===== src/rtl/pwm_meter_pkg.sv =====
// Shared types and constants for the PWM duty meter.
package pwm_meter_pkg;

  // Default window exponent: 2^6 = 64 clocks, one PWM period.
  localparam int unsigned WindowLog2Default = 6;
  localparam int unsigned DutyWidthDefault  = WindowLog2Default + 1;

  typedef enum logic [1:0] {
    StIdle,
    StAlign,
    StMeasure
  } meter_state_e;

  // Duty needs one extra bit so a constant-high window (2^W) fits.
  function automatic int unsigned duty_width(input int unsigned window_log2);
    return window_log2 + 1;
  endfunction

endpackage


===== src/rtl/pwm_edge_det.sv =====
// Rising-edge detector: registers the input and flags low-to-high transitions.
module pwm_edge_det (
  input  logic clk,
  input  logic rst_n,
  input  logic sig,
  output logic rise
);

  logic p_q;

  // Registered copy of the input for edge comparison
  always_ff @(posedge clk or negedge rst_n) begin
    if (!rst_n) begin
      p_q <= 1'b0;
    end else begin
      p_q <= sig;
    end
  end

  assign rise = sig & ~p_q;

endmodule


===== src/rtl/pwm_duty_meter.sv =====
// PWM duty meter: aligns a 2^WINDOW_LOG2 window to the PWM rising edge, counts
// high cycles per window and reports the duty with a one-cycle valid strobe.
// Optional: define PWM_DUTY_AVG_EN to report the average of the last 4 results.
module pwm_duty_meter
  import pwm_meter_pkg::*;
#(
  parameter int unsigned WINDOW_LOG2 = WindowLog2Default,
  parameter int unsigned ENV_THRESH  = 1
) (
  input  logic                   sysclk,
  input  logic                   rst_n,
  input  logic                   Pulse_In,
  input  logic                   Enable_SW_3,
  output logic [WINDOW_LOG2:0]   Duty_Out,
  output logic                   Duty_Valid,
  output logic                   Env_On
);

  localparam int unsigned DW = duty_width(WINDOW_LOG2);
  localparam logic [WINDOW_LOG2-1:0] WinLast = '1;

  meter_state_e           state_q, state_d;
  logic [WINDOW_LOG2-1:0] win_q, win_d;
  logic [DW-1:0]          high_q, high_d;
  logic [DW-1:0]          duty_q, duty_d;
  logic                   valid_q, valid_d;
  logic                   env_q, env_d;

  logic          rise;
  logic [DW-1:0] raw;
  logic [DW-1:0] raw_res;
  logic [DW-1:0] result;
  logic          env_hit;

  pwm_edge_det u_edge (
    .clk   (sysclk),
    .rst_n (rst_n),
    .sig   (Pulse_In),
    .rise  (rise)
  );

  // Window result includes the last cycle's sample; an ALIGN timeout reports 0.
  assign raw     = high_q + {{(DW-1){1'b0}}, Pulse_In};
  assign raw_res = (state_q == StMeasure) ? raw : '0;
  assign env_hit = (32'(raw_res) >= ENV_THRESH);

`ifdef PWM_DUTY_AVG_EN
  logic [DW-1:0] hist_q [3];
  logic [DW+1:0] hist_sum;

  assign hist_sum = {2'b00, raw_res} + {2'b00, hist_q[0]} + {2'b00, hist_q[1]} +
                    {2'b00, hist_q[2]};
  assign result   = hist_sum[DW+1:2];

  // History of the previous three raw results; cleared whenever IDLE is entered
  always_ff @(posedge sysclk or negedge rst_n) begin
    if (!rst_n) begin
      hist_q[0] <= '0;
      hist_q[1] <= '0;
      hist_q[2] <= '0;
    end else if (state_d == StIdle) begin
      hist_q[0] <= '0;
      hist_q[1] <= '0;
      hist_q[2] <= '0;
    end else if (valid_d) begin
      hist_q[0] <= raw_res;
      hist_q[1] <= hist_q[0];
      hist_q[2] <= hist_q[1];
    end
  end
`else
  assign result = raw_res;
`endif

  // Next-state and counter/output update logic
  always_comb begin
    state_d = state_q;
    win_d   = win_q;
    high_d  = high_q;
    duty_d  = duty_q;
    valid_d = 1'b0;
    env_d   = env_q;

    unique case (state_q)
      StIdle: begin
        win_d  = '0;
        high_d = '0;
        duty_d = '0;
        env_d  = 1'b0;
        // An edge coinciding with enable is not seen here; ALIGN waits for the next one.
        if (Enable_SW_3) begin
          state_d = StAlign;
        end
      end

      StAlign: begin
        if (!Enable_SW_3) begin
          state_d = StIdle;
          win_d   = '0;
          high_d  = '0;
          duty_d  = '0;
          env_d   = 1'b0;
        end else if (rise) begin
          // Edge cycle is window cycle 0 and is already high.
          state_d = StMeasure;
          high_d  = {{(DW-1){1'b0}}, 1'b1};
          win_d   = WINDOW_LOG2'(1);
        end else begin
          win_d = win_q + WINDOW_LOG2'(1);
          if (win_q == WinLast) begin
            valid_d = 1'b1;
            duty_d  = result;
            env_d   = 1'b0;
          end
        end
      end

      StMeasure: begin
        if (!Enable_SW_3) begin
          state_d = StIdle;
          win_d   = '0;
          high_d  = '0;
          duty_d  = '0;
          env_d   = 1'b0;
        end else if (win_q == WinLast) begin
          valid_d = 1'b1;
          duty_d  = result;
          env_d   = env_hit;
          high_d  = '0;
          win_d   = '0;
          // An all-low window means the burst ended; re-lock on the next edge.
          if (raw == '0) begin
            state_d = StAlign;
          end
        end else begin
          high_d = raw;
          win_d  = win_q + WINDOW_LOG2'(1);
        end
      end

      default: begin
        state_d = StIdle;
      end
    endcase
  end

  // State, counters and registered outputs
  always_ff @(posedge sysclk or negedge rst_n) begin
    if (!rst_n) begin
      state_q <= StIdle;
      win_q   <= '0;
      high_q  <= '0;
      duty_q  <= '0;
      valid_q <= 1'b0;
      env_q   <= 1'b0;
    end else begin
      state_q <= state_d;
      win_q   <= win_d;
      high_q  <= high_d;
      duty_q  <= duty_d;
      valid_q <= valid_d;
      env_q   <= env_d;
    end
  end

  assign Duty_Out   = duty_q;
  assign Duty_Valid = valid_q;
  assign Env_On     = env_q;

endmodule


===== config.mk =====
export PLATFORM = ihp-sg13g2
export DESIGN_NAME = pwm_duty_meter
export DESIGN_NICKNAME = d
export VERILOG_FILES = /design/src/rtl/pwm_meter_pkg.sv /design/src/rtl/pwm_edge_det.sv /design/src/rtl/pwm_duty_meter.sv
export SDC_FILE = /design/constraint.sdc
export NUM_CORES = 1
export LEC_CHECK = 0
export ABC_CLOCK_PERIOD_IN_PS = 1600
export BUFFER_PORTS_ARGS = -buffer_cell sg13g2_buf_2
export CORE_MARGIN = 17
export CORE_UTILIZATION = 35
export DETAILED_ROUTE_END_ITERATION = 7
export PLACE_DENSITY = 0.64
export SKIP_CTS_REPAIR_TIMING = 1
export SLEW_MARGIN = 40
export SYNTH_ARGS = -nofsm -noshare
export SYNTH_HDL_FRONTEND = slang
export SYNTH_SLANG_ARGS = --single-unit

===== constraint.sdc =====
create_clock -name sysclk -period 1.6 [get_ports sysclk]
set_clock_uncertainty 0.15 [all_clocks]
set_input_delay 0.24 -clock sysclk [delete_from_list [all_inputs] [get_ports sysclk]]
set_output_delay 0.24 -clock sysclk [all_outputs]
set_load 0.01 [all_outputs]

===== ihp-sg13g2_excerpts/config.mk =====
# Excerpt of ihp-sg13g2/config.mk
# A value set with ?= is a default, which the design's own settings replace.
export DONT_USE_CELLS += \
sg13g2_lgcp_1 \
sg13g2_sighold \
sg13g2_slgcp_1 \
sg13g2_dfrbp_2
export MIN_ROUTING_LAYER    ?= Metal2
export MAX_ROUTING_LAYER    ?= Metal5

===== ihp-sg13g2_excerpts/tech.lef =====
# Excerpt of ihp-sg13g2/lef/sg13g2_tech.lef
LAYER Metal1
  TYPE ROUTING ;
  DIRECTION HORIZONTAL ;
  PITCH 0.42 ;
  WIDTH 0.16 ;
END Metal1
LAYER Metal2
  TYPE ROUTING ;
  DIRECTION VERTICAL ;
  PITCH 0.48 ;
  WIDTH 0.20 ;
END Metal2
LAYER Metal3
  TYPE ROUTING ;
  DIRECTION HORIZONTAL ;
  PITCH 0.42 ;
  WIDTH 0.20 ;
END Metal3
LAYER Metal4
  TYPE ROUTING ;
  DIRECTION VERTICAL ;
  PITCH 0.48 ;
  WIDTH 0.20 ;
END Metal4
LAYER Metal5
  TYPE ROUTING ;
  DIRECTION HORIZONTAL ;
  PITCH 0.42 ;
  WIDTH 0.20 ;
END Metal5
# Excerpt of ihp-sg13g2/lef/sg13g2_stdcell.lef
SITE CoreSite
  CLASS CORE ;
  SIZE 0.48 BY 3.78 ;
END CoreSite

===== ihp-sg13g2_excerpts/setRC.tcl =====
# Excerpt of ihp-sg13g2/setRC.tcl
# Resistance in kohm and capacitance in pF, per um of wire. Final timing uses extracted values instead.
set_layer_rc -layer Metal2 -resistance 2.53519E-03 -capacitance 1.69121E-04
set_layer_rc -layer Metal3 -resistance 1.54329E-03 -capacitance 1.82832E-04
set_layer_rc -layer Metal4 -resistance 6.31424E-04 -capacitance 1.66454E-04
set_layer_rc -layer Metal5 -resistance 6.84051E-04 -capacitance 8.57431E-05
set_wire_rc -signal -resistance 2.07259E-03 -capacitance 1.73072E-04
set_wire_rc -clock -resistance 2.48603E-03 -capacitance 1.44812E-04

===== ihp-sg13g2_excerpts/cells.lib =====
/* Parts of the Liberty data used for synthesis and timing (excerpt, values as in the source). It
   holds, for a selection of cell families, the type with the most instances after synthesis (run
   1). It also covers part of the worst setup path after layout (run 1). Some of that path's arcs
   have their delay table, in full. Of an arc's conditions, only those that set its delay on the
   path are kept. The other tables are samples, cut to their first index points. Other cells,
   attributes and tables are omitted. */
/* ihp-sg13g2/lib/sg13g2_stdcell_typ_1p20V_25C.lib */
library (sg13g2_stdcell_typ_1p20V_25C) {
  delay_model : table_lookup;
  capacitive_load_unit (1,pf);
  leakage_power_unit : "1pW";
  time_unit : "1ns";
  voltage_unit : "1V";
  input_threshold_pct_fall : 50;
  input_threshold_pct_rise : 50;
  nom_temperature : 25;
  nom_voltage : 1.2;
  output_threshold_pct_fall : 50;
  output_threshold_pct_rise : 50;
  slew_lower_threshold_pct_fall : 20;
  slew_lower_threshold_pct_rise : 20;
  slew_upper_threshold_pct_fall : 80;
  slew_upper_threshold_pct_rise : 80;
  operating_conditions (sg13g2_stdcell_typ_1p20V_25C) {
    process : 1;
    temperature : 25;
    voltage : 1.2;
  }
  power_lut_template (POWER_7x7ds1) {
    variable_1 : input_transition_time;
    variable_2 : total_output_net_capacitance;
  }
  lu_table_template (TIMING_DELAY_7x7ds1) {
    variable_1 : input_net_transition;
    variable_2 : total_output_net_capacitance;
  }
  power_lut_template (passive_POWER_7x1ds1) {
    variable_1 : input_transition_time;
  }
  cell (sg13g2_a21oi_1) {
    area : 9.072;
    cell_leakage_power : 114.477;
    pin (Y) {
      direction : "output";
      function : "!((A1*A2)+B1)";
    }
    pin (A1) {
      direction : "input";
      capacitance : 0.00301392;
    }
    pin (A2) {
      direction : "input";
      capacitance : 0.00304949;
    }
    pin (B1) {
      direction : "input";
      capacitance : 0.00287829;
    }
  }
  cell (sg13g2_buf_2) {
    area : 9.072;
    pin (X) {
      direction : "output";
      function : "A";
      timing () {
        related_pin : "A";
        timing_sense : positive_unate;
        timing_type : combinational;
        cell_fall (TIMING_DELAY_7x7ds1) {
          index_1 ("0.0186, 0.0966, 0.174, 0.3294, 0.6408, 1.263, 2.5074");
          index_2 ("0.001, 0.0468, 0.078, 0.1296, 0.216, 0.36, 0.6");
          values ( \
            "0.0610477, 0.122568, 0.157706, 0.215185, 0.311077, 0.470558, 0.736255", \
            "0.0973287, 0.160149, 0.195372, 0.252816, 0.348678, 0.508213, 0.773823", \
            "0.121182, 0.185907, 0.221283, 0.278717, 0.374545, 0.533945, 0.799671", \
            "0.154834, 0.224317, 0.259635, 0.317004, 0.4127, 0.572011, 0.837483", \
            "0.200369, 0.278554, 0.314848, 0.371552, 0.466412, 0.625818, 0.890958", \
            "0.25536, 0.348347, 0.386094, 0.442896, 0.537948, 0.696205, 0.961124", \
            "0.323575, 0.436744, 0.478766, 0.539276, 0.635419, 0.794093, 1.05872" \
          );
        }
      }
    }
    pin (A) {
      direction : "input";
      capacitance : 0.00261926;
    }
  }
  cell (sg13g2_dfrbpq_1) {
    area : 48.9888;
    cell_leakage_power : 510.516;
    pin (Q) {
      direction : "output";
      function : "IQ";
      timing () {
        related_pin : "CLK";
        timing_sense : non_unate;
        timing_type : rising_edge;
        cell_rise (TIMING_DELAY_7x7ds1) {
          index_1 ("0.0186, 0.0966, 0.174, 0.3294, 0.6408, 1.263, 2.5074");
          index_2 ("0.001, 0.0234, 0.039, 0.0648, 0.108, 0.18, 0.3");
          values ( \
            "0.156312, 0.221556, 0.264872, 0.336742, 0.456284, 0.655461, 0.98727", \
            "0.193883, 0.259702, 0.303134, 0.374646, 0.494267, 0.693571, 1.02603", \
            "0.219552, 0.28525, 0.328671, 0.400172, 0.519756, 0.718981, 1.05283", \
            "0.258003, 0.323679, 0.367198, 0.438686, 0.558207, 0.75734, 1.0894", \
            "0.313349, 0.378983, 0.422406, 0.494019, 0.613563, 0.812697, 1.14462", \
            "0.389671, 0.455303, 0.498808, 0.570266, 0.689911, 0.889149, 1.22102", \
            "0.492522, 0.55849, 0.601935, 0.673454, 0.793027, 0.992345, 1.32417" \
          );
        }
      }
    }
    pin (CLK) {
      direction : "input";
      capacitance : 0.00276968;
      internal_power () {
        rise_power (passive_POWER_7x1ds1) {
          index_1 ("0.0186, 0.0966, 0.174");
          values ( \
            "0.0110468, 0.0106605, 0.0106869" \
          );
        }
      }
    }
    pin (D) {
      direction : "input";
      capacitance : 0.00141962;
    }
    pin (RESET_B) {
      direction : "input";
      capacitance : 0.00508666;
    }
    ff (IQ,IQN) {
      clear : "RESET_B'";
      clocked_on : "CLK";
      next_state : "D";
    }
  }
  cell (sg13g2_mux2_1) {
    area : 18.144;
    cell_leakage_power : 246.339;
    pin (X) {
      direction : "output";
      function : "(!S*A0)+(S*A1)";
      timing () {
        related_pin : "S";
        timing_sense : negative_unate;
        timing_type : combinational;
        when : "(A0 * !A1)";
        cell_rise (TIMING_DELAY_7x7ds1) {
          index_1 ("0.0186, 0.0966, 0.174, 0.3294, 0.6408, 1.263, 2.5074");
          index_2 ("0.001, 0.0234, 0.039, 0.0648, 0.108, 0.18, 0.3");
          values ( \
            "0.115562, 0.184804, 0.228487, 0.300162, 0.420002, 0.619189, 0.950864", \
            "0.148863, 0.218209, 0.261906, 0.333675, 0.453421, 0.652689, 0.984593", \
            "0.169573, 0.238893, 0.282511, 0.354227, 0.473924, 0.673092, 1.00505", \
            "0.198968, 0.268352, 0.312032, 0.383808, 0.503451, 0.702602, 1.03451", \
            "0.239616, 0.309238, 0.352924, 0.424786, 0.544443, 0.743686, 1.07545", \
            "0.291374, 0.361519, 0.405289, 0.477068, 0.596893, 0.796155, 1.12786", \
            "0.354329, 0.426147, 0.46997, 0.541779, 0.661602, 0.861093, 1.19323" \
          );
        }
      }
      internal_power () {
        related_pin : "S";
        rise_power (POWER_7x7ds1) {
          index_1 ("0.0186, 0.0966");
          index_2 ("0.001, 0.0234, 0.039");
          values ( \
            "0.00907677, 0.00945737, 0.00948487", \
            "0.00898543, 0.00934673, 0.00940513" \
          );
        }
      }
    }
    pin (A0) {
      direction : "input";
      capacitance : 0.00278055;
    }
    pin (A1) {
      direction : "input";
      capacitance : 0.00288461;
    }
    pin (S) {
      direction : "input";
      capacitance : 0.00505031;
    }
  }
  cell (sg13g2_nor2_1) {
    area : 7.2576;
    cell_leakage_power : 82.9235;
    pin (Y) {
      direction : "output";
      function : "!(A+B)";
    }
    pin (A) {
      direction : "input";
      capacitance : 0.00304068;
    }
    pin (B) {
      direction : "input";
      capacitance : 0.00291906;
    }
  }
}

## Use of the excerpt's cells after synthesis (run 1)

Instances and area:

| cell | count | area (µm²) |
|---|---|---|
| dfrbpq_1 | 25 | 1,224.7 |
| nor2_1 | 17 | 123.4 |
| mux2_1 | 10 | 181.4 |
| a21oi_1 | 9 | 81.6 |
| types not in the excerpt (23) | 77 | 796.4 |
| all cells | 138 | 2,407.6 |

## Worst setup path after layout (run 1), arc by arc

Loads are pin plus wire capacitance. Wire resistance can move a delay away from a plain table lookup.

- Path type: register to register
- Clock arrival at the launching flip-flop: 0.1910 ns

Arc by arc:

| cell | pins | transitions | wire delay to the input (ns) | input slew (ns) | fanout | load (pF) | arc delay (ns) | output arrival (ns) |
|---|---|---|---|---|---|---|---|---|
| dfrbpq_1 | CLK->Q | rise->rise | 0.0000 | 0.0440 | 8 | 0.0400 | 0.2794 | 0.4704 |
| buf_1 | A->X | rise->rise | 0.0012 | 0.1672 | 8 | 0.0346 | 0.1999 | 0.6715 |
| nand2_1 | A->Y | rise->fall | 0.0002 | 0.1467 | 6 | 0.0245 | 0.1932 | 0.8649 |
| inv_1 | A->Y | fall->rise | 0.0001 | 0.1599 | 1 | 0.0031 | 0.0579 | 0.9229 |
| a221oi_1 | C1->Y | rise->fall | 0.0000 | 0.0459 | 1 | 0.0031 | 0.0395 | 0.9624 |
| buf_2 | A->X | fall->fall | 0.0000 | 0.0732 | 8 | 0.0554 | 0.1576 | 1.1201 |
| mux2_1 | S->X | fall->rise | 0.0009 | 0.0939 | 1 | 0.0023 | 0.1519 | 1.2729 |

- Data arrival time: 1.2729 ns
- Data required time: 1.5254 ns
- Slack: 0.2525 ns

==> results of run 1 <==
[layer usage]
layer   global-route usage [%]  share of wire, %  vias up
Metal1                       -                 -      564
Metal2                   10.39                55      488
Metal3                   6.632                44       12
Metal4                       0              0.97        0
Metal5                       0                 0        -
[Yosys cell counts (all sizes together)]
| master | number | area (µm²) |
|---|---|---|
| o21ai | 9 | 81.65 |
| and3 | 3 | 38.10 |
| a21o | 3 | 38.10 |
| nor2 | 17 | 123.4 |
| nor4 | 2 | 21.77 |
| mux2 | 10 | 181.4 |
| nor2b | 3 | 27.22 |
| a21oi | 9 | 81.65 |
| and2 | 2 | 18.14 |
| nor3 | 1 | 9.072 |
| nand3 | 7 | 63.50 |
| and4 | 2 | 30.84 |
| dfrbpq | 25 | 1225 |
| or2 | 1 | 9.072 |
| a22oi | 2 | 21.70 |
| inv | 7 | 38.10 |
| buf | 3 | 29.03 |
| a221oi | 3 | 43.55 |
| nand2b | 4 | 36.29 |
| nand4 | 5 | 54.43 |
| xnor2 | 3 | 43.55 |
| nand2 | 7 | 54.43 |
| xor2 | 6 | 87.09 |
| nand3b | 4 | 50.80 |
[power by group]
group | internal, mW | switching [mW] | total, mW
Sequential | 0.875 | 0.0206 | 0.895
Clock | 0.121 | 0.130 | 0.251
Combinational | 0.0670 | 0.0828 | 0.150
[cells in the final DEF (no fill, tap or decap)]
cell type	Yosys	routed
mux2_1	10	10
a21oi_1	9	9
xor2_1	6	6
buf_4	1	5
and4_2	1	1
nand3b_1	4	4
nand2_1	6	6
nand4_1	5	5
buf_2	0	13
nor3_1	1	1
nor4_1	2	2
dfrbpq_1	25	25
nand3_1	7	7
inv_1	7	10
and4_1	1	1
nor2b_1	3	3
and3_1	3	3
or2_1	1	1
nand2_2	1	1
nand2b_1	4	4
buf_1	2	10
nor2_1	17	17
o21ai_1	9	9
a21o_1	3	3
a22oi_1	2	2
a221oi_1	3	3
and2_1	2	2
xnor2_1	3	3
[metrics by stage]
stage / setup slack, ps / instances / utilization, % / total power, mW
CTS: 244.1 / 166 / 40.56 / 1.306
floorplan: 358.4 / 138 / - / 1.010
global placement: 268.1 / 158 / 39.20 / 1.052
detailed placement: 249.4 / 158 / 39.20 / 1.056
finish: 252.5 / 166 / 40.56 / 1.296
global route: 156.4 / 166 / 40.56 / 1.351
[worst max path at each step]
stage,from,cells past startpoint,slack [ps],endpoint
final,state_q[0],6,250,Env_On
after CTS,win_q[1],5,240,Duty_Out[0]
after detailed placement,win_q[1],5,250,Duty_Out[4]
after floorplan,win_q[0],5,360,Env_On
after global routing,state_q[0],6,160,Duty_Out[3]
after global placement,win_q[1],5,270,Duty_Out[2]
[layout make-up]
class | count | area, µm² | share of cell area, %
flip-flops and latches | 25 | 1225 | 46.08
multi-input cells | 103 | 1116 | 41.98
repair buffers | 23 | 190.5 | 7.167
clock buffers | 5 | 72.58 | 2.730
inverters | 7 | 38.10 | 1.433
clock inverters | 3 | 16.33 | 0.6143
[worst max-delay path: stages, from the launching register on]
cell      delay [ps]
dfrbpq_1         280
buf_1            200
nand2_1          190
inv_1             60
a221oi_1          40
buf_2            160
mux2_1           150
[sequential cells by signal, indices dropped and copies added (netlist names)]
register	flops
Duty_Valid	1
high_q	7
win_q	6
state_q	2
Env_On	1
Duty_Out	7
u_edge.p_q	1
[kinds of logic (layout without fill, tap and decap cells)]
group                     after synthesis  after routing  share of synthesized area [%]
and+or+nand+nor                        58             58                          22.31
muxes                                  10             10                          7.536
AOI/OAI and AO/OA                      26             26                          11.07
DFF                                    25             25                          50.87
xor gates and xnor gates                9              9                          5.426
buffers and inverters                  10             38                          2.788
==> flow_summary.toml, run 1 <==
[floorplan]
fp.dieH_um = 116.9
die_width_um = 116.9
rows = 21
core_area_mm2 = 0.006554
dieArea_mm2 = 0.01368
io_pins = 13
initial_core_util_pct = 36.74
nWellTaps = 0

[hold_path]
min_path_cells = 1
min_to = "u_edge.p_q"
holdCritStartpoint = "Pulse_In"
hold_class = "in2reg"

[cts]
numCtsBuffers = 5
cts_tree = "done"
clock-sinks = 25
clock_latency_ps = 190
htreeDepth = 2
cts_root_buf = "buf_4"
clk_pin_slew_ps = 40
clk_path_buf_depth = 2

[drt]
drt_iter0_drc = 94
wirelength_mm = 3.811
via_count = 1064
wl_per_cell_um = 22.96
wl_metal2_mm = 2.079
wl_metal4_um = 37
dr.pass1.iters = 3
via_per_inst = 6.410
drc_errors = 0
metal3WireLength_mm = 1.694
detail-route-antenna-nets = 0

[setup_path]
end_kind = "register"
worstReg2RegStart = "state_q[0]"
setup.worst_path.class = "reg2reg"
worst-r2r-setup-slack_ps = 250
required_ps = 1530
arrival_ps = 1270
r2r-end = "Env_On"
cp_max_fo = 8
r2r_cells = 6
crit_path_start_kind = "register"

[sta]
drv_fanout = 0
fin_crit_sh_pct = 84.22
setup_viol = 0
min_period_ps = 1348
tns_ps = 0
slew_viol_final = 0
holdWs_ps = 15.10
hold_viol_final = 0
fmax_mhz = 742.1
rsz0062_at_grt = "false"
slew_headroom_pct = 88.85
worst_slew_pin_slew_ps = 279.7

[place]
postPlaceCellArea_mm2 = 0.002569
gp_congestion = 0.4475
dp_hpwl_mm = 2.917
portBuffers = 12

[logic_synthesis]
ys_types = 27
yosys_register_bits = 25
seq_area_frac_synth_pct = 50.87
synthesis.area_mm2 = 0.002408
syn_inst = 138
yosysWarningCount = 1
syn_avg_cell_area_um2 = 17.45
synth_nets = 142

[finish]
area_growth_pct = 10.40
fill_cells = 414
antenna_cells = 0
final_cell_area_mm2 = 0.002658
num-nets-final = 169
drive_above_1_share_pct = 12.05

[power]
cellLeakagePower_nw = 252.2
power_density_mw_per_mm2 = 487.7
ir_drop_mv = 3.560

[job]
max_cap_violations = 0

[global_route]
grt_pass1_vias = 1115
grt_pass1_wl_mm = 6.415
grt_max_degree = 9
overflow = 0
grtUsageTotal_pct = 4.138
antenna_found_initial = 0

[run_status]
status = "completed"
Note: power is estimated with default switching activity, not from simulation.
==> run 2, diff against run 1 <==
Settings changed: ABC_AREA from default to 1, ABC_CLOCK_PERIOD_IN_PS 1600 to 1100, PLACE_DENSITY 0.64 to 0.66.
Clock period 1.6 ns to 1.1 ns, I/O delays scaled along.
==> flow_summary.toml, run 2 <==
[logic_synthesis]
syn_avg_cell_area_um2 = 15.32
synthesis.area_mm2 = 0.002268
synth_nets = 152
synth_comb_area_leader = "simple AND/OR/NAND/NOR gates"
synth_top_cell_by_area = "dfrbpq_1"
synth-simple-area-share_pct = 33.36
synth.area.mux_share_pct = 0.8000
yosysWarningCount = 1
yosys-top-cells-count = "dfrbpq_1 (25), nand2_1 (22), nor2_1 (19)"
syn_inst = 148
yosys_register_bits = 25
seq_area_frac_synth_pct = 54.00
ys.flop_type = "dfrbpq_1"
synth_top_area_share_pct = 54.00
synth_area_leaders = "dfrbpq_1 (54%), nand2_1 (7.0%), nor2_1 (6.1%), nand3_1 (4.4%), a21oi_1 (3.6%)"
synth_compound_area_share_pct = 6.878
yosysMostFrequentCell = "dfrbpq_1"
synthXorXnorAreaFrac_pct = 0.6400
ys_types = 22

[setup_path]
worstPathCellList = "nand2_2, nor2_2, buf_1, nand3_1, nand2_1, nor2b_2, nor2_1, nand2_1, nor2_2, nand3_1, nand2_1, nand2_1"
critPathSlowestCell = "dfrbpq_2"
setup.worst_path.class = "reg2reg"
critical_path_buf_inv_count = 1
path_common_cell = "nand2_1"
slowest_delay_ps = 200
crit_path_start_kind = "register"
end_kind = "register"
cp_max_fo = 3
arrival_ps = 1250
required_ps = 1040
cp_top_family = "simple AND/OR/NAND/NOR gates"

[power]
ir_drop_mv = 4.562
cellLeakagePower_nw = 199.3
power_density_mw_per_mm2 = 811.6

[sta]
hold_viol_final = 0
tns_ps = -2984
fin_crit_sh_pct = 119.4
worst_slack_ps = -213.4
setup_viol = 23
slew_headroom_pct = 90.98
worst_slew_pin_slew_ps = 226.1
drv_fanout = 0
slew_viol_final = 0
min_period_ps = 1313
fmax_mhz = 761.4
rsz0062_at_grt = "true"
holdWs_ps = 154.6

[global_route]
grtUsageTotal_pct = 4.627
grt_pass1_wl_mm = 6.566
grt_max_degree = 9
grt_pass1_vias = 1148
antenna_found_initial = 0
overflow = 0

[drt]
via_count = 1244
metal3WireLength_mm = 1.690
wl_metal2_mm = 2.368
drt_iter0_drc = 93
via_per_inst = 5.339
routed.top_layer = "Metal4"
wl_metal4_um = 201
detail-route-antenna-nets = 0
wirelength_mm = 4.260
drc_errors = 0
wl_per_cell_um = 18.28
dr.pass1.iters = 4

[floorplan]
initial_core_util_pct = 37.43
nWellTaps = 0
fp.dieH_um = 114.5
rows = 20
core_area_mm2 = 0.006060
io_pins = 13
dieArea_mm2 = 0.01311
die_width_um = 114.5

[run_status]
failed_checks = "setup timing"
status = "finished with violations"

[cts]
htreeDepth = 2
numCtsBuffers = 5
clk_path_buf_depth = 2
clock_latency_ps = 200
cts_tree = "done"
cts_root_buf = "buf_4"
clk_pin_slew_ps = 50
clock-sinks = 25

[finish]
antenna_cells = 0
layout.cells.non_filler = 233
layout_commonest_cell = "buf_1"
num-nets-final = 236
drive_above_1_share_pct = 24.46
final_core_util_pct = 51.32
final_cell_mix = "buf_1 (53), dfrbpq_1 (22), nand2_1 (21), buf_2 (17)"
area_growth_pct = 37.12

[hold_path]
hold_class = "reg2reg"

[job]
max_cap_violations = 0

[place]
dp_hpwl_mm = 3.114
gp_congestion = 0.4519
portBuffers = 12
place_ws_ps = -217.6
dp_cells = 212
-- run 2: cell types whose count changed after synthesis, moves of 4 or more --
cell      before  now
nand2_2        1    5
inv_1          7   15
nand3b_1       4    0
nor3_1         1    7
mux2_1        10    1
nand2_1        6   22
xor2_1         6    1
nor2b_1        3    7
nand3_1        7   11
-- run 2: area by class of cell --
type                       instances  area (µm²)
clock inverter                     3       16.33
sequential                        25        1230
fill                             365        2950
clock buffer                       5       72.58
timing repair buffer              78       704.0
inverter                          16       99.79
multi-input combinational        106       987.0
-- run 2: cell families (layout without fill, tap and decap cells) --
logic type | after synthesis | count (layout)
DFF | 25 | 25
muxes | 1 | 1
and+or+nand+nor | 87 | 87
buffers and inverters | 17 | 102
xor gates and xnor gates | 1 | 1
AOI/OAI and AO/OA | 17 | 17
-- run 2: power by group --
part | internal [mW] | switching [mW]
logic | 0.320 | 0.306
clock network | 0.176 | 0.197
registers | 1.46 | 0.0642
total | 1.96 | 0.567
-- run 2: final timing paths --
path | start | cells after the start | slack, ps | end
worst max-delay path | high_q[0] | 12 | -210 | state_q[1]
worst min-delay path | Duty_Out[3] | 2 | 150 | Duty_Out[3]
worst max register to register | high_q[0] | 12 | -210 | state_q[1]
worst min register to register | Duty_Out[3] | 2 | 150 | Duty_Out[3]
max in group asynchronous | rst_n | 3 | 130 | Duty_Out[5]
min in group asynchronous | rst_n | 2 | 370 | win_q[5]
-- run 2: metrics by stage --
| stage | instance area (µm²) | total power, mW |
|---|---|---|
| 4_1_cts | 2881 | 2.430 |
| 3_5_place_dp | 2792 | 2.062 |
| 5_1_grt | 3110 | 2.653 |
| 6_report | 3110 | 2.524 |
| 3_3_place_gp | 2792 | 2.050 |
| 2_1_floorplan | 2301 | 1.831 |
-- run 2: routing by layer --
layer,up-vias,global-route usage (%)
Metal1,670,-
Metal2,539,12.30
Metal3,35,6.861
Metal4,0,0
Metal5,-,0
-- run 2: worst register-to-register path: stages (launching register included) --
cell and delay (ps):
dfrbpq_2 200, nand2_2 60, nor2_2 80, buf_1 80, nand3_1 90, nand2_1 60, nor2b_2 40, nor2_1 70
nand2_1 80, nor2_2 90, nand3_1 100, nand2_1 50, nand2_1 50
==> run 3, diff against run 2 <==
--- a/config.mk
+++ b/config.mk
@@ -14,2 +14,3 @@
 export PLACE_DENSITY = 0.66
+export RECOVER_POWER = 25
 export SKIP_CTS_REPAIR_TIMING = 1
==> constraint.sdc (replaced) <==
create_clock -name sysclk -period 1.1 [get_ports sysclk]
set_clock_uncertainty 0.15 [all_clocks]
set_input_delay 0.22 -clock sysclk [delete_from_list [all_inputs] [get_ports sysclk]]
set_output_delay 0.22 -clock sysclk [all_outputs]
set_load 0.01 [all_outputs]
==> flow_summary.toml, run 3 (same netlist as run 2, synthesis figures left out) <==
[finish]
final_cell_mix = "buf_1 (53), dfrbpq_1 (20), nand2_1 (19), buf_2 (16)"
antenna_cells = 0
final_core_util_pct = 52.40
fill_cells = 348
area_growth_pct = 40.00
drive_above_1_share_pct = 32.47
num-nets-final = 234
layout_commonest_cell = "buf_1"

[drt]
dr.pass1.iters = 4
wirelength_mm = 4.596
drt_iter0_drc = 79
detail-route-antenna-nets = 0
wl_metal4_um = 138
drc_errors = 0
via_count = 1252
metal3WireLength_mm = 1.787
wl_metal2_mm = 2.669
wl_per_cell_um = 19.90
via_per_inst = 5.420

[setup_path]
worstPathCellList = "nand2_2, nor2_2, nand4_1, buf_2, inv_2, buf_1, nand3_1, nand3_1, buf_2, nand4_1, nand2_1"
cp_top_family = "simple AND/OR/NAND/NOR gates"
r2r-end = "state_q[0]"
slowest_delay_ps = 210
r2r_cells = 11
arrival_ps = 1300
end_kind = "register"
cp_max_fo = 4
setup.worst_path.class = "reg2reg"
critical_path_buf_inv_count = 4
worstReg2RegStart = "high_q[0]"
worst-r2r-setup-slack_ps = -270
required_ps = 1030
critPathSlowestCell = "dfrbpq_2"
crit_path_start_kind = "register"

[sta]
setup_viol = 23
tns_ps = -3106
fin_crit_sh_pct = 124.3
hold_viol_final = 0
worst_slack_ps = -267.3
slew_headroom_pct = 90.16
worst_slew_pin_slew_ps = 246.8
fmax_mhz = 731.3
slew_viol_final = 0
rsz0062_at_grt = "true"
drv_fanout = 0
min_period_ps = 1367

[floorplan]
nWellTaps = 0
die_width_um = 114.5
io_pins = 13
fp.dieH_um = 114.5
initial_core_util_pct = 37.43
core_area_mm2 = 0.006060
rows = 20
dieArea_mm2 = 0.01311

[global_route]
grt_max_degree = 9
grt_pass1_wl_mm = 6.955
grtUsageTotal_pct = 4.715
antenna_found_initial = 0
grt_pass1_vias = 1198
overflow = 0

[cts]
clk_path_buf_depth = 2
clock_latency_ps = 190
htreeDepth = 2
cts_root_buf = "buf_4"
cts_tree = "done"
clock-sinks = 25
numCtsBuffers = 5
clk_pin_slew_ps = 50

[power]
ir_drop_mv = 6.703
power_density_mw_per_mm2 = 805.1
cellLeakagePower_nw = 199.5

[run_status]
failed_checks = "setup timing"
status = "finished with violations"

[place]
dp_hpwl_mm = 3.312
gp_congestion = 0.4540
portBuffers = 12

[hold_path]
hold_class = "in2async"

[job]
max_cap_violations = 0
run 3: worst reg2reg max path: cells and delay by family (launching register included):
kind | cells | stage delay, ps
flip-flops | 1 | 210
AND/OR/NAND/NOR | 7 | 590
buffers and inverters | 4 | 320
run 3: worst max path at each step:
stage          cells after the start     endpoint  slack (ps)      start
3_5_place_dp                      13   state_q[1]        -300   Pulse_In
3_3_place_gp                      10  Duty_Out[6]        -240   Pulse_In
5_1_grt                           11   state_q[0]        -370  high_q[0]
4_1_cts                            9  Duty_Out[6]        -190  high_q[0]
2_1_floorplan                     10   state_q[1]         -70   win_q[0]
6_report                          11   state_q[0]        -270  high_q[0]
run 3: cell type report:
class	count	area, µm²	share of cell area (%)
repair buffers	76	687.7	21.66
multi-input cells	106	1061	33.43
clock buffers	5	72.58	2.286
clock inverters	3	16.33	0.5143
flip-flops and latches	25	1234	38.86
inverters	16	103.4	3.257
run 3: through the flow:
step	instance area [µm²]	std cells	setup WS (ps)	hold slack [ps]	total power [mW]
floorplan	2304	148	-68.04	102.2	1.833
global placement	2796	207	-241.1	140.7	2.088
detailed placement	2796	207	-300.6	143.5	2.102
CTS	2885	215	-192.2	-10.35	2.476
global route	3175	231	-367.5	150.3	2.683
finish	3175	231	-267.3	136.7	2.556
run 3: power by group:
group	internal [mW]	switching (mW)
Clock	0.176	0.197
Sequential	1.47	0.0720
Combinational	0.331	0.315
run 3: routing by layer:
metal | GRT usage, % | part of all wire, % | vias up
Metal1 | - | - | 670
Metal2 | 12.38 | 58 | 552
Metal3 | 7.115 | 39 | 30
Metal4 | 0 | 3.0 | 0
Metal5 | 0 | 0 | -
